==> config.mk <==
export PLATFORM = asap7
export DESIGN_NAME = i2cc_arbiter
export DESIGN_NICKNAME = d
export VERILOG_FILES = /design/src/rtl/i2cc_arb_pkg.sv /design/src/rtl/i2cc_lock_timer.sv /design/src/rtl/i2cc_arbiter.sv
export SDC_FILE = /design/constraint.sdc
export NUM_CORES = 1
export LEC_CHECK = 0
export ABC_CLOCK_PERIOD_IN_PS = 240
export BUFFER_PORTS_ARGS = -buffer_cell BUFx4_ASAP7_75t_R
export CAP_MARGIN = 20
export CELL_PAD_IN_SITES_DETAIL_PLACEMENT = 1
export CELL_PAD_IN_SITES_GLOBAL_PLACEMENT = 1
export CORE_UTILIZATION = 37
export CORNER = BC
export CTS_CLUSTER_SIZE = 25
export DETAILED_ROUTE_END_ITERATION = 8
export PLACE_DENSITY = 0.78
export SETUP_SLACK_MARGIN = 50.0
export SYNTH_ARGS = -nofsm -noshare
export SYNTH_HDL_FRONTEND = slang
export SYNTH_SLANG_ARGS = --single-unit
==> constraint.sdc <==
# times in ps, capacitances in fF
create_clock -name i_clk -period 240 [get_ports i_clk]
set_input_delay 12 -clock i_clk [delete_from_list [all_inputs] [get_ports i_clk]]
set_output_delay 12 -clock i_clk [all_outputs]
set_load 1 [all_outputs]
==> src/rtl/i2cc_arb_pkg.sv <==
// Shared definitions for the two-requester I2C controller arbiter:
// state encoding, requester ids and the default lock timeout.
package i2cc_arb_pkg;

   localparam logic [2:0] ST_IDLE  = 3'd0;
   localparam logic [2:0] ST_ISSUE = 3'd1;
   localparam logic [2:0] ST_WAIT  = 3'd2;
   localparam logic [2:0] ST_ACK   = 3'd3;
   localparam logic [2:0] ST_HOLD  = 3'd4;

   typedef enum logic [2:0] {
      S_IDLE  = ST_IDLE,
      S_ISSUE = ST_ISSUE,
      S_WAIT  = ST_WAIT,
      S_ACK   = ST_ACK,
      S_HOLD  = ST_HOLD
   } state_t;

   localparam logic REQ0 = 1'b0;
   localparam logic REQ1 = 1'b1;

   // 10 ms at 100 MHz
   localparam int DEFAULT_TIMEOUT = 1000000;
   localparam int DEFAULT_TWIDTH  = 20;

endpackage

==> src/rtl/i2cc_lock_timer.sv <==
// Idle-cycle counter for a held lock: cleared on entry to HOLD, counts enabled
// cycles and flags expiry on the TIMEOUT-th one.
module i2cc_lock_timer
   import i2cc_arb_pkg::*;
#(
   parameter int TIMEOUT = DEFAULT_TIMEOUT,
   parameter int TWIDTH  = DEFAULT_TWIDTH
) (
   input  logic i_clk,
   input  logic i_rst,
   input  logic i_clear,
   input  logic i_enable,
   output logic o_expire
);

   localparam logic [TWIDTH-1:0] LAST_COUNT = TWIDTH'(TIMEOUT - 1);

   logic [TWIDTH-1:0] r_count;

   always_ff @(posedge i_clk) begin
      if (i_rst || i_clear) begin
         r_count <= '0;
      end else if (i_enable) begin
         r_count <= r_count + 1'b1;
      end
   end

   assign o_expire = i_enable && (r_count == LAST_COUNT);

endmodule

==> src/rtl/i2cc_arbiter.sv <==
// Transaction-level round-robin arbiter sharing one I2C controller byte port
// between two requesters. Define I2CC_ARB_LOCK_TIMEOUT_EN to add the HOLD lock timeout.
module i2cc_arbiter
   import i2cc_arb_pkg::*;
#(
   parameter int DWIDTH  = 8,
   parameter int TIMEOUT = DEFAULT_TIMEOUT,
   parameter int TWIDTH  = DEFAULT_TWIDTH
) (
   input  logic              i_clk,
   input  logic              i_rst,
   input  logic              i_r0_start,
   input  logic              i_r0_rdwr,
   input  logic              i_r0_last,
   input  logic [DWIDTH-1:0] i_r0_addr,
   input  logic [DWIDTH-1:0] i_r0_txd,
   output logic [DWIDTH-1:0] o_r0_rxd,
   output logic              o_r0_done,
   output logic              o_r0_grant,
   input  logic              i_r1_start,
   input  logic              i_r1_rdwr,
   input  logic              i_r1_last,
   input  logic [DWIDTH-1:0] i_r1_addr,
   input  logic [DWIDTH-1:0] i_r1_txd,
   output logic [DWIDTH-1:0] o_r1_rxd,
   output logic              o_r1_done,
   output logic              o_r1_grant,
   output logic              o_i2cc_start,
   output logic              o_i2cc_rdwr,
   output logic              o_i2cc_last,
   output logic [DWIDTH-1:0] o_i2cc_addr,
   output logic [DWIDTH-1:0] o_i2cc_txd,
   input  logic [DWIDTH-1:0] i_i2cc_rxd,
   input  logic              i_i2cc_done,
   output logic              o_busy,
   output logic              o_lock_err
);

   if (TIMEOUT < 1 || longint'(TIMEOUT) >= (longint'(1) << TWIDTH)) begin : g_cfg_err
      $error("i2cc_arbiter: TIMEOUT must be in 1 .. 2**TWIDTH-1");
   end

   state_t            r_state;
   state_t            w_state_nxt;
   logic              r_owner;
   logic              r_rr;
   logic [1:0]        r_grant;
   logic [1:0]        r_done;
   logic [DWIDTH-1:0] r_rxd0;
   logic [DWIDTH-1:0] r_rxd1;
   logic              r_start;
   logic              r_rdwr;
   logic              r_last;
   logic [DWIDTH-1:0] r_addr;
   logic [DWIDTH-1:0] r_txd;

   logic              w_sel;
   logic              w_sel_owner;
   logic              w_capture;
   logic              w_release;
   logic              w_hold_clear;
   logic              w_hold_idle;
   logic              w_expire;
   logic              w_owner_start;
   logic              w_req_rdwr;
   logic              w_req_last;
   logic [DWIDTH-1:0] w_req_addr;
   logic [DWIDTH-1:0] w_req_txd;

   assign w_owner_start = (r_owner == REQ1) ? i_r1_start : i_r0_start;

   // NOTE: every always_comb output gets a default before the case so no path leaves it unassigned (no latch).
   always_comb begin
      w_state_nxt  = r_state;
      w_sel        = 1'b0;
      w_sel_owner  = r_owner;
      w_capture    = 1'b0;
      w_release    = 1'b0;
      w_hold_clear = 1'b0;
      w_hold_idle  = 1'b0;
      unique case (r_state)
         S_IDLE: begin
            if (i_r0_start || i_r1_start) begin
               w_sel       = 1'b1;
               w_sel_owner = (i_r0_start && i_r1_start) ? r_rr : (i_r1_start ? REQ1 : REQ0);
               w_state_nxt = S_ISSUE;
            end
         end
         S_ISSUE: w_state_nxt = S_WAIT;
         S_WAIT: begin
            if (i_i2cc_done) begin
               w_capture   = 1'b1;
               w_state_nxt = S_ACK;
            end
         end
         S_ACK: begin
            if (r_last) begin
               w_release   = 1'b1;
               w_state_nxt = S_IDLE;
            end else begin
               w_hold_clear = 1'b1;
               w_state_nxt  = S_HOLD;
            end
         end
         S_HOLD: begin
            if (w_owner_start) begin
               w_sel       = 1'b1;
               w_state_nxt = S_ISSUE;
            end else begin
               w_hold_idle = 1'b1;
               if (w_expire) begin
                  w_release   = 1'b1;
                  w_state_nxt = S_IDLE;
               end
            end
         end
         default: w_state_nxt = S_IDLE;
      endcase
   end

   // NOTE: sequential state uses non-blocking assignments so every register samples pre-edge values.
   always_ff @(posedge i_clk) begin
      if (i_rst) begin
         r_state <= S_IDLE;
      end else begin
         r_state <= w_state_nxt;
      end
   end

   assign w_req_rdwr = w_sel_owner ? i_r1_rdwr : i_r0_rdwr;
   assign w_req_last = w_sel_owner ? i_r1_last : i_r0_last;
   assign w_req_addr = w_sel_owner ? i_r1_addr : i_r0_addr;
   assign w_req_txd  = w_sel_owner ? i_r1_txd  : i_r0_txd;

   // Fields are sampled only on a selection; the controller sees them frozen for the whole byte.
   always_ff @(posedge i_clk) begin
      if (i_rst) begin
         r_owner <= REQ0;
         r_rr    <= REQ0;
         r_grant <= '0;
         r_done  <= '0;
         r_rxd0  <= '0;
         r_rxd1  <= '0;
         r_start <= 1'b0;
         r_rdwr  <= 1'b0;
         r_last  <= 1'b0;
         r_addr  <= '0;
         r_txd   <= '0;
      end else begin
         r_start <= w_sel;
         r_done  <= '0;
         if (w_sel) begin
            r_owner <= w_sel_owner;
            r_grant <= (w_sel_owner == REQ1) ? 2'b10 : 2'b01;
            r_rdwr  <= w_req_rdwr;
            r_last  <= w_req_last;
            r_addr  <= w_req_addr;
            r_txd   <= w_req_txd;
         end
         if (w_capture) begin
            if (r_owner == REQ1) begin
               r_rxd1 <= i_i2cc_rxd;
               r_done <= 2'b10;
            end else begin
               r_rxd0 <= i_i2cc_rxd;
               r_done <= 2'b01;
            end
         end
         if (w_release) begin
            r_grant <= '0;
            r_rr    <= ~r_owner;
         end
      end
   end

`ifdef I2CC_ARB_LOCK_TIMEOUT_EN
   logic r_lock_err;

   i2cc_lock_timer #(
      .TIMEOUT (TIMEOUT),
      .TWIDTH  (TWIDTH)
   ) u_lock_timer (
      .i_clk    (i_clk),
      .i_rst    (i_rst),
      .i_clear  (w_hold_clear),
      .i_enable (w_hold_idle),
      .o_expire (w_expire)
   );

   always_ff @(posedge i_clk) begin
      if (i_rst) begin
         r_lock_err <= 1'b0;
      end else if (w_hold_idle && w_expire) begin
         r_lock_err <= 1'b1;
      end
   end

   assign o_lock_err = r_lock_err;
`else
   assign w_expire   = 1'b0;
   assign o_lock_err = 1'b0;
`endif

   assign o_i2cc_start = r_start;
   assign o_i2cc_rdwr  = r_rdwr;
   assign o_i2cc_last  = r_last;
   assign o_i2cc_addr  = r_addr;
   assign o_i2cc_txd   = r_txd;
   assign o_r0_rxd     = r_rxd0;
   assign o_r1_rxd     = r_rxd1;
   assign o_r0_done    = r_done[0];
   assign o_r1_done    = r_done[1];
   assign o_r0_grant   = r_grant[0];
   assign o_r1_grant   = r_grant[1];
   assign o_busy       = (r_state != S_IDLE);

endmodule

==> results.tsv, run 1 <==
metric	value	unit
synthesized flop and latch total	44	
Global Route Usage Sum	0.0883	
Final Hold Fails	0	
leading cell types by count after synthesis	INVx1, DFFHQNx1, AND3x1	
Max-cap violations	0	
XOR/XNOR share of the synthesized area	0.00571	
DRT iter0 DRCs	63	
post-synth top area share	0.457	
Final GP Congestion	0.529	
drt pass-1 iters	4	
clock buffer depth	2	
most used routing layer	M3	
Via density	6.07	
share of layout cells above drive strength 1	0.595	
async set-reset flop share out of synthesis	0	
vias in the first global route	2556	
Sink Count	44	
most common cell in the netlist	INVx1	
antenna fix cells	0	
Worst Path Required	272	ps
sequential area share after synthesis	0.457	
dpl cells	346	
critical path arrival	219	ps
Post-DRT Antenna Nets	0	
fin nets	402	
Critical Path Start Type	flip-flop	
# IOs	90	
post-DP HPWL	505	um
Core ar.	72.3	um^2
GRT M3 Usage	0.182	
via count	2521	
Pleak	28.2	nW
fin cells	415	
largest net degree at the start of global routing	22	
ys flop type	DFFHQNx1	
Port Buffers	88	
total wire length	820	um
Yosys cell types	27	
post-synthesis adder-cell area fraction	0	
GRT Residual Overflow	0	
htree depth	2	
Mapped Cells	210	
Highest Clock Rate	5.35	GHz
M4 usage	0.0635	
Max Slew Vio Count	0	
worst slew pin tran	108	ps
GRT M2 Usage	0.165	
CTS tree	done	
main combinational cell family by area after synthesis	compound AO/OA/AOI/OAI gates	
post-layout util	0.599	
Crit. End Element	flip-flop	
Post-Syn Nets	259	
largest cells by area after synthesis	DFFHQNx1, AO221x2, OA211x2	
Crit Path Category	reg2reg	
WL per Instance	1.98	um
Slew headroom	0.664	
# rows	31	
fin crit period	187	ps
area leader, netlist	DFFHQNx1	
Avg Cell Area, Syn	0.134	um^2
RSZ-0062 raised after global routing	true	
post-synthesis compound-gate area fraction	0.264	
Finish-stage setup viols	0	
DP Area	37.5	um^2
TritonCTS buffer count	5	
outcome	complete, no violations	
Clk Latency, worst-skew pair	40	ps
Die H	10.7	um
area delta synth->final	54.3	%
synth warn	1	
crit path max fanout	9	
fin crit share	0.779	
worst min path class	in2reg	
root buffer cell	BUFx2	
Max IR drop VDD	3.88	mV
Initial Util	0.388	
Setup TNS Final	0	ps
Power Total	0.000825	W
PwrDens	19000	mW/mm^2
post-synthesis simple-gate area fraction	0.141	
clk_skew	3.55	ps
synthesized area	28.1	um^2
first-pass GRT wire length	1.27	mm
clock-pin slew on the worst setup and hold paths	29	ps
DRC Markers	0	
Final Cell Area	43.3	um^2
Die ar.	115	um^2
chip width	10.7	um
## routing by layer
layer,wire length [um],vias to the layer above,share of wire
M3,403,175,0.49
M6,0,0,0
M4,118,36,0.14
M1,-,1003,-
M7,0,-,0
M2,274,1307,0.33
M5,23,0,0.028
## stage by stage
step	hold WS, ps	setup slack, ps
5_1_grt	1.57	47.1
2_1_floorplan	15.6	48.4
6_report	3.96	53.0
3_5_place_dp	32.1	21.2
4_1_cts	1.05	53.0
3_3_place_gp	31.8	25.8
## cells in the final DEF (no fill, tap or decap)
cell      count
AND3x2        1
NOR2x1        3
AOI22x1       1
XOR2x2        1
OR3x1         1
NAND2x2       1
AO221x2      18
AO21x1       18
BUFx4        88
NOR3x2        2
DFFHQNx1     42
BUFx6f        3
BUFx12        1
OA211x2      20
DFFHQNx2      2
AND3x1       22
AND4x2        1
INVx1        45
AND4x1        1
TIELOx1       1
BUFx2        53
AND2x2        2
BUFx3        13
AO32x1        1
AND2x4        1
OAI21x1       1
NAND2x1       7
NOR2x2        1
AO21x2        1
OA33x2        1
## power breakdown
group | internal (W) | leakage, nW | switching [W]
Clock | 0.0000618 | 0.489 | 0.0000880
Combinational | 0.000187 | 20.4 | 0.000130
Sequential | 0.000341 | 7.26 | 0.0000167
Total | 0.000589 | 28.2 | 0.000235
## critical path, stage by stage (launching register included)
cell and delay [ps]:
DFFHQNx2 51, AND3x2 20, OA211x2 27, AO21x2 30
NOR3x2 21, AO221x2 26
## final timing paths
kind	from	end	slack, ps	depth (start not counted)
max reg2reg	r_state[2]	o_i2cc_addr[2]	53	5
min reg2reg	o_i2cc_last	r_state[2]	58	3
max	r_state[2]	o_i2cc_addr[2]	53	5
min	i_r1_txd[0]	o_i2cc_txd[0]	4	3
## cell type report
| class | count | area (um^2) |
|---|---|---|
| repair buffers | 151 | 14.0 |
| well taps | 62 | 1.81 |
| tie cells | 1 | 0.0437 |
| clock buffers | 7 | 0.671 |
| fillers | 528 | 29.0 |
| flip-flops and latches | 44 | 12.9 |
| multi-input cells | 105 | 12.0 |
| inverters | 45 | 1.97 |
## logic make-up (layout without fill, tap and decap cells)
| family | after synthesis | in the layout |
|---|---|---|
| xor gates and xnor gates | 1 | 1 |
| DFF | 44 | 44 |
| and+or+nand+nor | 41 | 43 |
| buffers and inverters | 62 | 203 |
| AOI/OAI and AO/OA | 61 | 61 |
| other | 1 | 1 |
## sequential cells by signal (all words and copies together) (netlist names)
name	flops
r_done	2
r_rr	1
r_owner	1
o_i2cc_addr	8
o_i2cc_rdwr	1
o_i2cc_txd	8
r_grant	2
r_state	3
o_r1_rxd	8
o_i2cc_last	1
o_r0_rxd	8
o_i2cc_start	1
## timing repair
action / 4_1_cts / 5_1_grt
pin swaps: 2 / 2
setup buffers: 9 / 4
hold endpoints to repair: 37 / 0
setup endpoints to repair: 18 / 34
cloned: 1 / 1
gates resized for setup: 4 / 1
hold buffers: 47 / 0
No activity file was read; power rests on OpenSTA's default activity.
==> run 2, diff against run 1 <==
--- a/config.mk
+++ b/config.mk
@@ -5,7 +5,7 @@
 export SDC_FILE = /design/constraint.sdc
 export NUM_CORES = 1
 export LEC_CHECK = 0
-export ABC_CLOCK_PERIOD_IN_PS = 240
+export ABC_CLOCK_PERIOD_IN_PS = 190
 export BUFFER_PORTS_ARGS = -buffer_cell BUFx4_ASAP7_75t_R
 export CAP_MARGIN = 20
 export CELL_PAD_IN_SITES_DETAIL_PLACEMENT = 1
==> constraint.sdc (replaced) <==
# times in ps, capacitances in fF
create_clock -name i_clk -period 190 [get_ports i_clk]
set_input_delay 9.5 -clock i_clk [delete_from_list [all_inputs] [get_ports i_clk]]
set_output_delay 9.5 -clock i_clk [all_outputs]
set_load 1 [all_outputs]
==> run 2 against run 1 <==
Compared with the run above:
- clock skew shrank 0.51 ps
- sequential power is 26% higher
- global-route usage grew 1.0 points
- combinational power increased by 48%
- worst setup slack got worse by 46 ps
- maximum frequency grew 2.3%
- wire length grew 13%
- critical endpoint is now o_i2cc_rdwr
==> results.tsv, run 2 (synthesis results as in run 1) <==
metric	value	unit
Max Slew Vio Count	0	
most frequent cells in the layout	BUFx4, BUFx2, INVx1, DFFHQNx1, AND3x1	
Initial Util	0.388	
Sink Count	44	
Max-cap violations	0	
Final Cell Area	46.5	um^2
fin crit period	183	ps
# IOs	90	
total wire length	929	um
Cell Chain, Critical Path	BUFx3, OAI21x1, AO221x2, NOR2x2, BUFx3, AO32x1, AO21x1	
R2R cell count	7	
clock buffer depth	2	
Clk Latency, worst-skew pair	40	ps
outcome	complete, no violations	
TritonCTS buffer count	5	
most common cell after layout, fill and taps aside	BUFx4	
fin crit share	0.963	
antenna fix cells	0	
Reg-to-Reg End	o_i2cc_rdwr	
fin nets	426	
Crit. End Element	flip-flop	
# rows	31	
Pleak	30.8	nW
chip width	10.7	um
post-DP HPWL	530	um
GRT Residual Overflow	0	
area delta synth->final	65.6	%
DRT iter0 DRCs	138	
FILL cells	565	
vias in the first global route	2740	
worst hold path depth	3	
Via density	6.24	
share of layout cells above drive strength 1	0.635	
WL per Instance	2.11	um
Crit Path Category	reg2reg	
Post-DRT Antenna Nets	0	
crit path max fanout	5	
PwrDens	23700	mW/mm^2
Fin Hold WS	1.48	ps
Final GP Congestion	0.525	
Die ar.	115	um^2
CP bufs+invs	2	
most frequent CP cell	BUFx3	
critical path arrival	225	ps
Global Route Usage Sum	0.0988	
Max IR drop VDD	5.63	mV
Power Total	0.00110	W
critical path's largest stage delay	46	ps
Worst Path Required	232	ps
flop-to-flop setup slack	7	ps
clk_skew	3.04	ps
Slew headroom	0.801	
Critical Path Start Type	flip-flop	
fin cells	440	
R2R Path Start	r_state[2]	
Highest Clock Rate	5.47	GHz
CTS tree	done	
clock-pin slew on the worst setup and hold paths	29	ps
Hold Path Origin	i_rst	
post-layout util	0.643	
dpl cells	356	
drt pass-1 iters	4	
first-pass GRT wire length	1.40	mm
worst slew pin tran	63.7	ps
Top Family by Delay on Critical Path	compound AO/OA/AOI/OAI gates	
root buffer cell	BUFx2	
Final Hold Fails	0	
Core ar.	72.3	um^2
htree depth	2	
Port Buffers	88	
RSZ-0062 raised after global routing	true	
Finish-stage setup viols	0	
via count	2745	
DP Area	38.7	um^2
CP max-delay cell	DFFHQNx1	
Min-Delay Endpoint	r_state[2]	
largest net degree at the start of global routing	19	
worst min path class	in2reg	
DRC Markers	0	
Die H	10.7	um
run 2: cell types whose count changed in the layout (fill, tap and decap cells not counted), moves of 2 or more:
cell / previous run / this run
BUFx2: 53 / 61
BUFx3: 13 / 16
NAND2x1: 7 / 5
INVx1: 45 / 43
BUFx4f: 0 / 2
NOR3x2: 2 / 4
BUFx6f: 3 / 12
NAND2x2: 1 / 3
run 2: worst max-delay path by stage:
stage / endpoint / start / cells after the start / slack (ps)
2_1_floorplan: o_i2cc_addr[1] / r_state[2] / 7 / -1
3_3_place_gp: o_i2cc_addr[4] / r_state[2] / 5 / -0.8
5_1_grt: o_i2cc_rdwr / r_state[2] / 7 / 3
6_report: o_i2cc_rdwr / r_state[2] / 7 / 7
4_1_cts: o_i2cc_rdwr / r_state[2] / 7 / 14
3_5_place_dp: o_i2cc_addr[6] / r_state[2] / 5 / -3
run 2: layout make-up:
type                    instances  area, um^2  area share
inverters                      45        2.03      0.0436
well taps                      62        1.81      0.0389
tie cells                       1      0.0437    0.000941
clock inverters                 1      0.0729     0.00157
repair buffers                171        16.1       0.347
clock buffers                   7       0.598      0.0129
flip-flops and latches         44        12.8       0.276
multi-input cells             109        13.0       0.279
run 2: metrics by stage:
| stage | worst slack, ps | TNS, ps |
|---|---|---|
| 2_1_floorplan | -1.08 | -9.71 |
| 3_3_place_gp | -0.784 | -5.23 |
| 3_5_place_dp | -3.28 | -27.4 |
| 4_1_cts | 13.6 | 0 |
| 5_1_grt | 3.20 | 0 |
| 6_report | 7.08 | 0 |
run 2: what timing repair did:
| item | CTS | global route |
|---|---|---|
| resized for setup | 18 | 8 |
| endpoints found under the setup margin | 42 | 44 |
| gates cloned | 9 | 0 |
| endpoints found under the hold margin | 36 | 6 |
| setup buffers | 8 | 3 |
| pin swaps | 17 | 11 |
| hold buffers | 50 | 6 |
run 2: worst reg2reg max path, delay by kind of cell, from the launching register on:
family | cells | stage delay (ps)
simple gates | 1 | 16
compound gates | 4 | 84
flops | 1 | 46
buf+inv | 2 | 39
run 2: power breakdown:
part           total, W  internal [W]  switching, W
logic          0.000468      0.000272      0.000197
clock network  0.000184     0.0000642      0.000120
registers      0.000450      0.000431     0.0000192
run 2: per-layer routing:
metal  wire (um)  track usage  vias up
M1             -            -     1056
M7             0            0        -
M2           314        0.184     1462
M5            43       0.0304        0
M4            91       0.0494       54
M6             0            0        0
M3           478        0.215      173
==> run 3, diff against run 2 <==
--- a/config.mk
+++ b/config.mk
@@ -5,16 +5,16 @@
 export SDC_FILE = /design/constraint.sdc
 export NUM_CORES = 1
 export LEC_CHECK = 0
-export ABC_CLOCK_PERIOD_IN_PS = 190
+export ABC_CLOCK_PERIOD_IN_PS = 160
 export BUFFER_PORTS_ARGS = -buffer_cell BUFx4_ASAP7_75t_R
 export CAP_MARGIN = 20
 export CELL_PAD_IN_SITES_DETAIL_PLACEMENT = 1
 export CELL_PAD_IN_SITES_GLOBAL_PLACEMENT = 1
-export CORE_UTILIZATION = 37
+export CORE_UTILIZATION = 34
 export CORNER = BC
 export CTS_CLUSTER_SIZE = 25
 export DETAILED_ROUTE_END_ITERATION = 8
-export PLACE_DENSITY = 0.78
+export PLACE_DENSITY = 0.75
 export SETUP_SLACK_MARGIN = 50.0
 export SYNTH_ARGS = -nofsm -noshare
 export SYNTH_HDL_FRONTEND = slang
==> constraint.sdc (replaced) <==
# times in ps, capacitances in fF
create_clock -name i_clk -period 160 [get_ports i_clk]
set_input_delay 8 -clock i_clk [delete_from_list [all_inputs] [get_ports i_clk]]
set_output_delay 8 -clock i_clk [all_outputs]
set_load 1 [all_outputs]
==> run 3 against run 2 <==
Compared with the run above:
- the run now ends with negative hold slack, negative setup slack unresolved
- via count up 7.3%
- global-route usage up 0.069 points
- wire length up 13%
- power up 29%
- cell count up 11%
- worst setup slack worse by 26 ps
- register-to-register slack worse by 26 ps
- first-iteration DRC count down 41%
- largest cell class unchanged
==> results.tsv, run 3 (synthesis results as in run 1) <==
metric	value	unit
area delta synth->final	82.7	%
Critical Path Start Type	flip-flop	
Final GP Congestion	0.501	
chip width	11.1	um
Initial Util	0.349	
Clk Latency, worst-skew pair	40	ps
Die ar.	123	um^2
most frequent cells in the layout	BUFx2, BUFx4, BUFx3	
# IOs	90	
CTS tree	done	
GRT M2 Usage	0.187	
dpl cells	366	
Core ar.	80.4	um^2
WL per Instance	2.15	um
Setup TNS Final	-616	ps
antenna fix cells	0	
RSZ-0062 raised after global routing	true	
most used routing layer	M3	
Fin Hold WS	-0.00560	ps
htree depth	2	
DRC Markers	0	
Crit Path Category	reg2reg	
via count	2946	
first-pass GRT wire length	1.54	mm
Max IR drop VDD	7.06	mV
sequential cell area	12.9	um^2
crit path max fanout	5	
DP Area	39.3	um^2
PwrDens	27700	mW/mm^2
fin crit period	179	ps
Final Hold Fails	1	
fin crit share	1.12	
worst min path class	in2reg	
GRT M3 Usage	0.227	
Global Route Usage Sum	0.0994	
DRT iter0 DRCs	82	
Finish-stage setup viols	41	
fin cells	490	
most common cell after layout, fill and taps aside	BUFx2	
Max-cap violations	0	
Final Worst Setup Slack	-19.4	ps
total wire length	1.05	mm
clock buffer depth	2	
vias in the first global route	3091	
multi-input logic area	12.7	um^2
Max Slew Vio Count	0	
Post-DRT Antenna Nets	0	
drt pass-1 iters	5	
Slew headroom	0.874	
critical path arrival	213	ps
Worst Path Required	193	ps
# rows	33	
Via density	6.01	
Pleak	36.4	nW
outcome	finished, violations left	
Crit. End Element	flip-flop	
FILL cells	627	
Sink Count	44	
TritonCTS buffer count	5	
largest net degree at the start of global routing	21	
Die H	11.1	um
GRT Residual Overflow	0	
post-DP HPWL	535	um
Highest Clock Rate	5.57	GHz
Port Buffers	88	
M4 usage	0.0361	
failing checks	negative hold slack, negative setup slack	
Final Cell Area	51.3	um^2
fin nets	472	
root buffer cell	BUFx2	
clock-pin slew on the worst setup and hold paths	33	ps
share of layout cells above drive strength 1	0.698	
clk_skew	4.13	ps
worst slew pin tran	40.3	ps
[run 3: layer usage]
layer / wire length (um) / share of wire
M2: 361 / 0.34
M3: 563 / 0.53
M4: 88 / 0.083
M5: 40 / 0.038
M6: 0 / 0
M7: 0 / 0
[run 3: worst paths after layout]
kind / startpoint / cells after the start / slack [ps] / end
max reg2reg: r_state[2] / 5 / -19 / o_i2cc_txd[3]
min: i_r0_txd[5] / 3 / -0.006 / o_i2cc_txd[5]
min reg2reg: r_rr / 2 / 61 / r_rr
max: r_state[2] / 5 / -19 / o_i2cc_txd[3]
[run 3: worst max-delay path, cell delays in order (launching register included)]
cell and delay (ps):
DFFHQNx2 53, AND3x2 19, OA211x2 27, AO21x2 29
NOR3x1 20, AO221x2 24
[run 3: repair_timing]
item,CTS,global route
hold buffers,63,6
gates cloned,9,0
gates resized for setup,64,23
pin swaps,34,12
setup buffers,29,9
endpoints found under the setup margin,84,84
endpoints found under the hold margin,36,6
[run 3: area by class of cell]
class                   count  area share
well taps                  66      0.0375
clock buffers               7      0.0131
flip-flops and latches     44       0.251
repair buffers            217       0.406
multi-input cells         109       0.248
clock inverters             1     0.00142
tie cells                   1    0.000853
inverters                  45      0.0424
[run 3: report_power, final]
part | internal [W] | switching [W]
combinational | 0.000388 | 0.000255
clock | 0.0000965 | 0.000140
sequential | 0.000512 | 0.0000298
[run 3: stage by stage]
step	power [W]	util	setup slack [ps]
5_1_grt	0.00146	0.638	-23.9
3_5_place_dp	0.000997	0.489	-33.3
2_1_floorplan	0.000826	-	-31.1
3_3_place_gp	0.000994	0.489	-31.2
6_report	0.00142	0.638	-19.4
4_1_cts	0.00136	0.617	-16.9
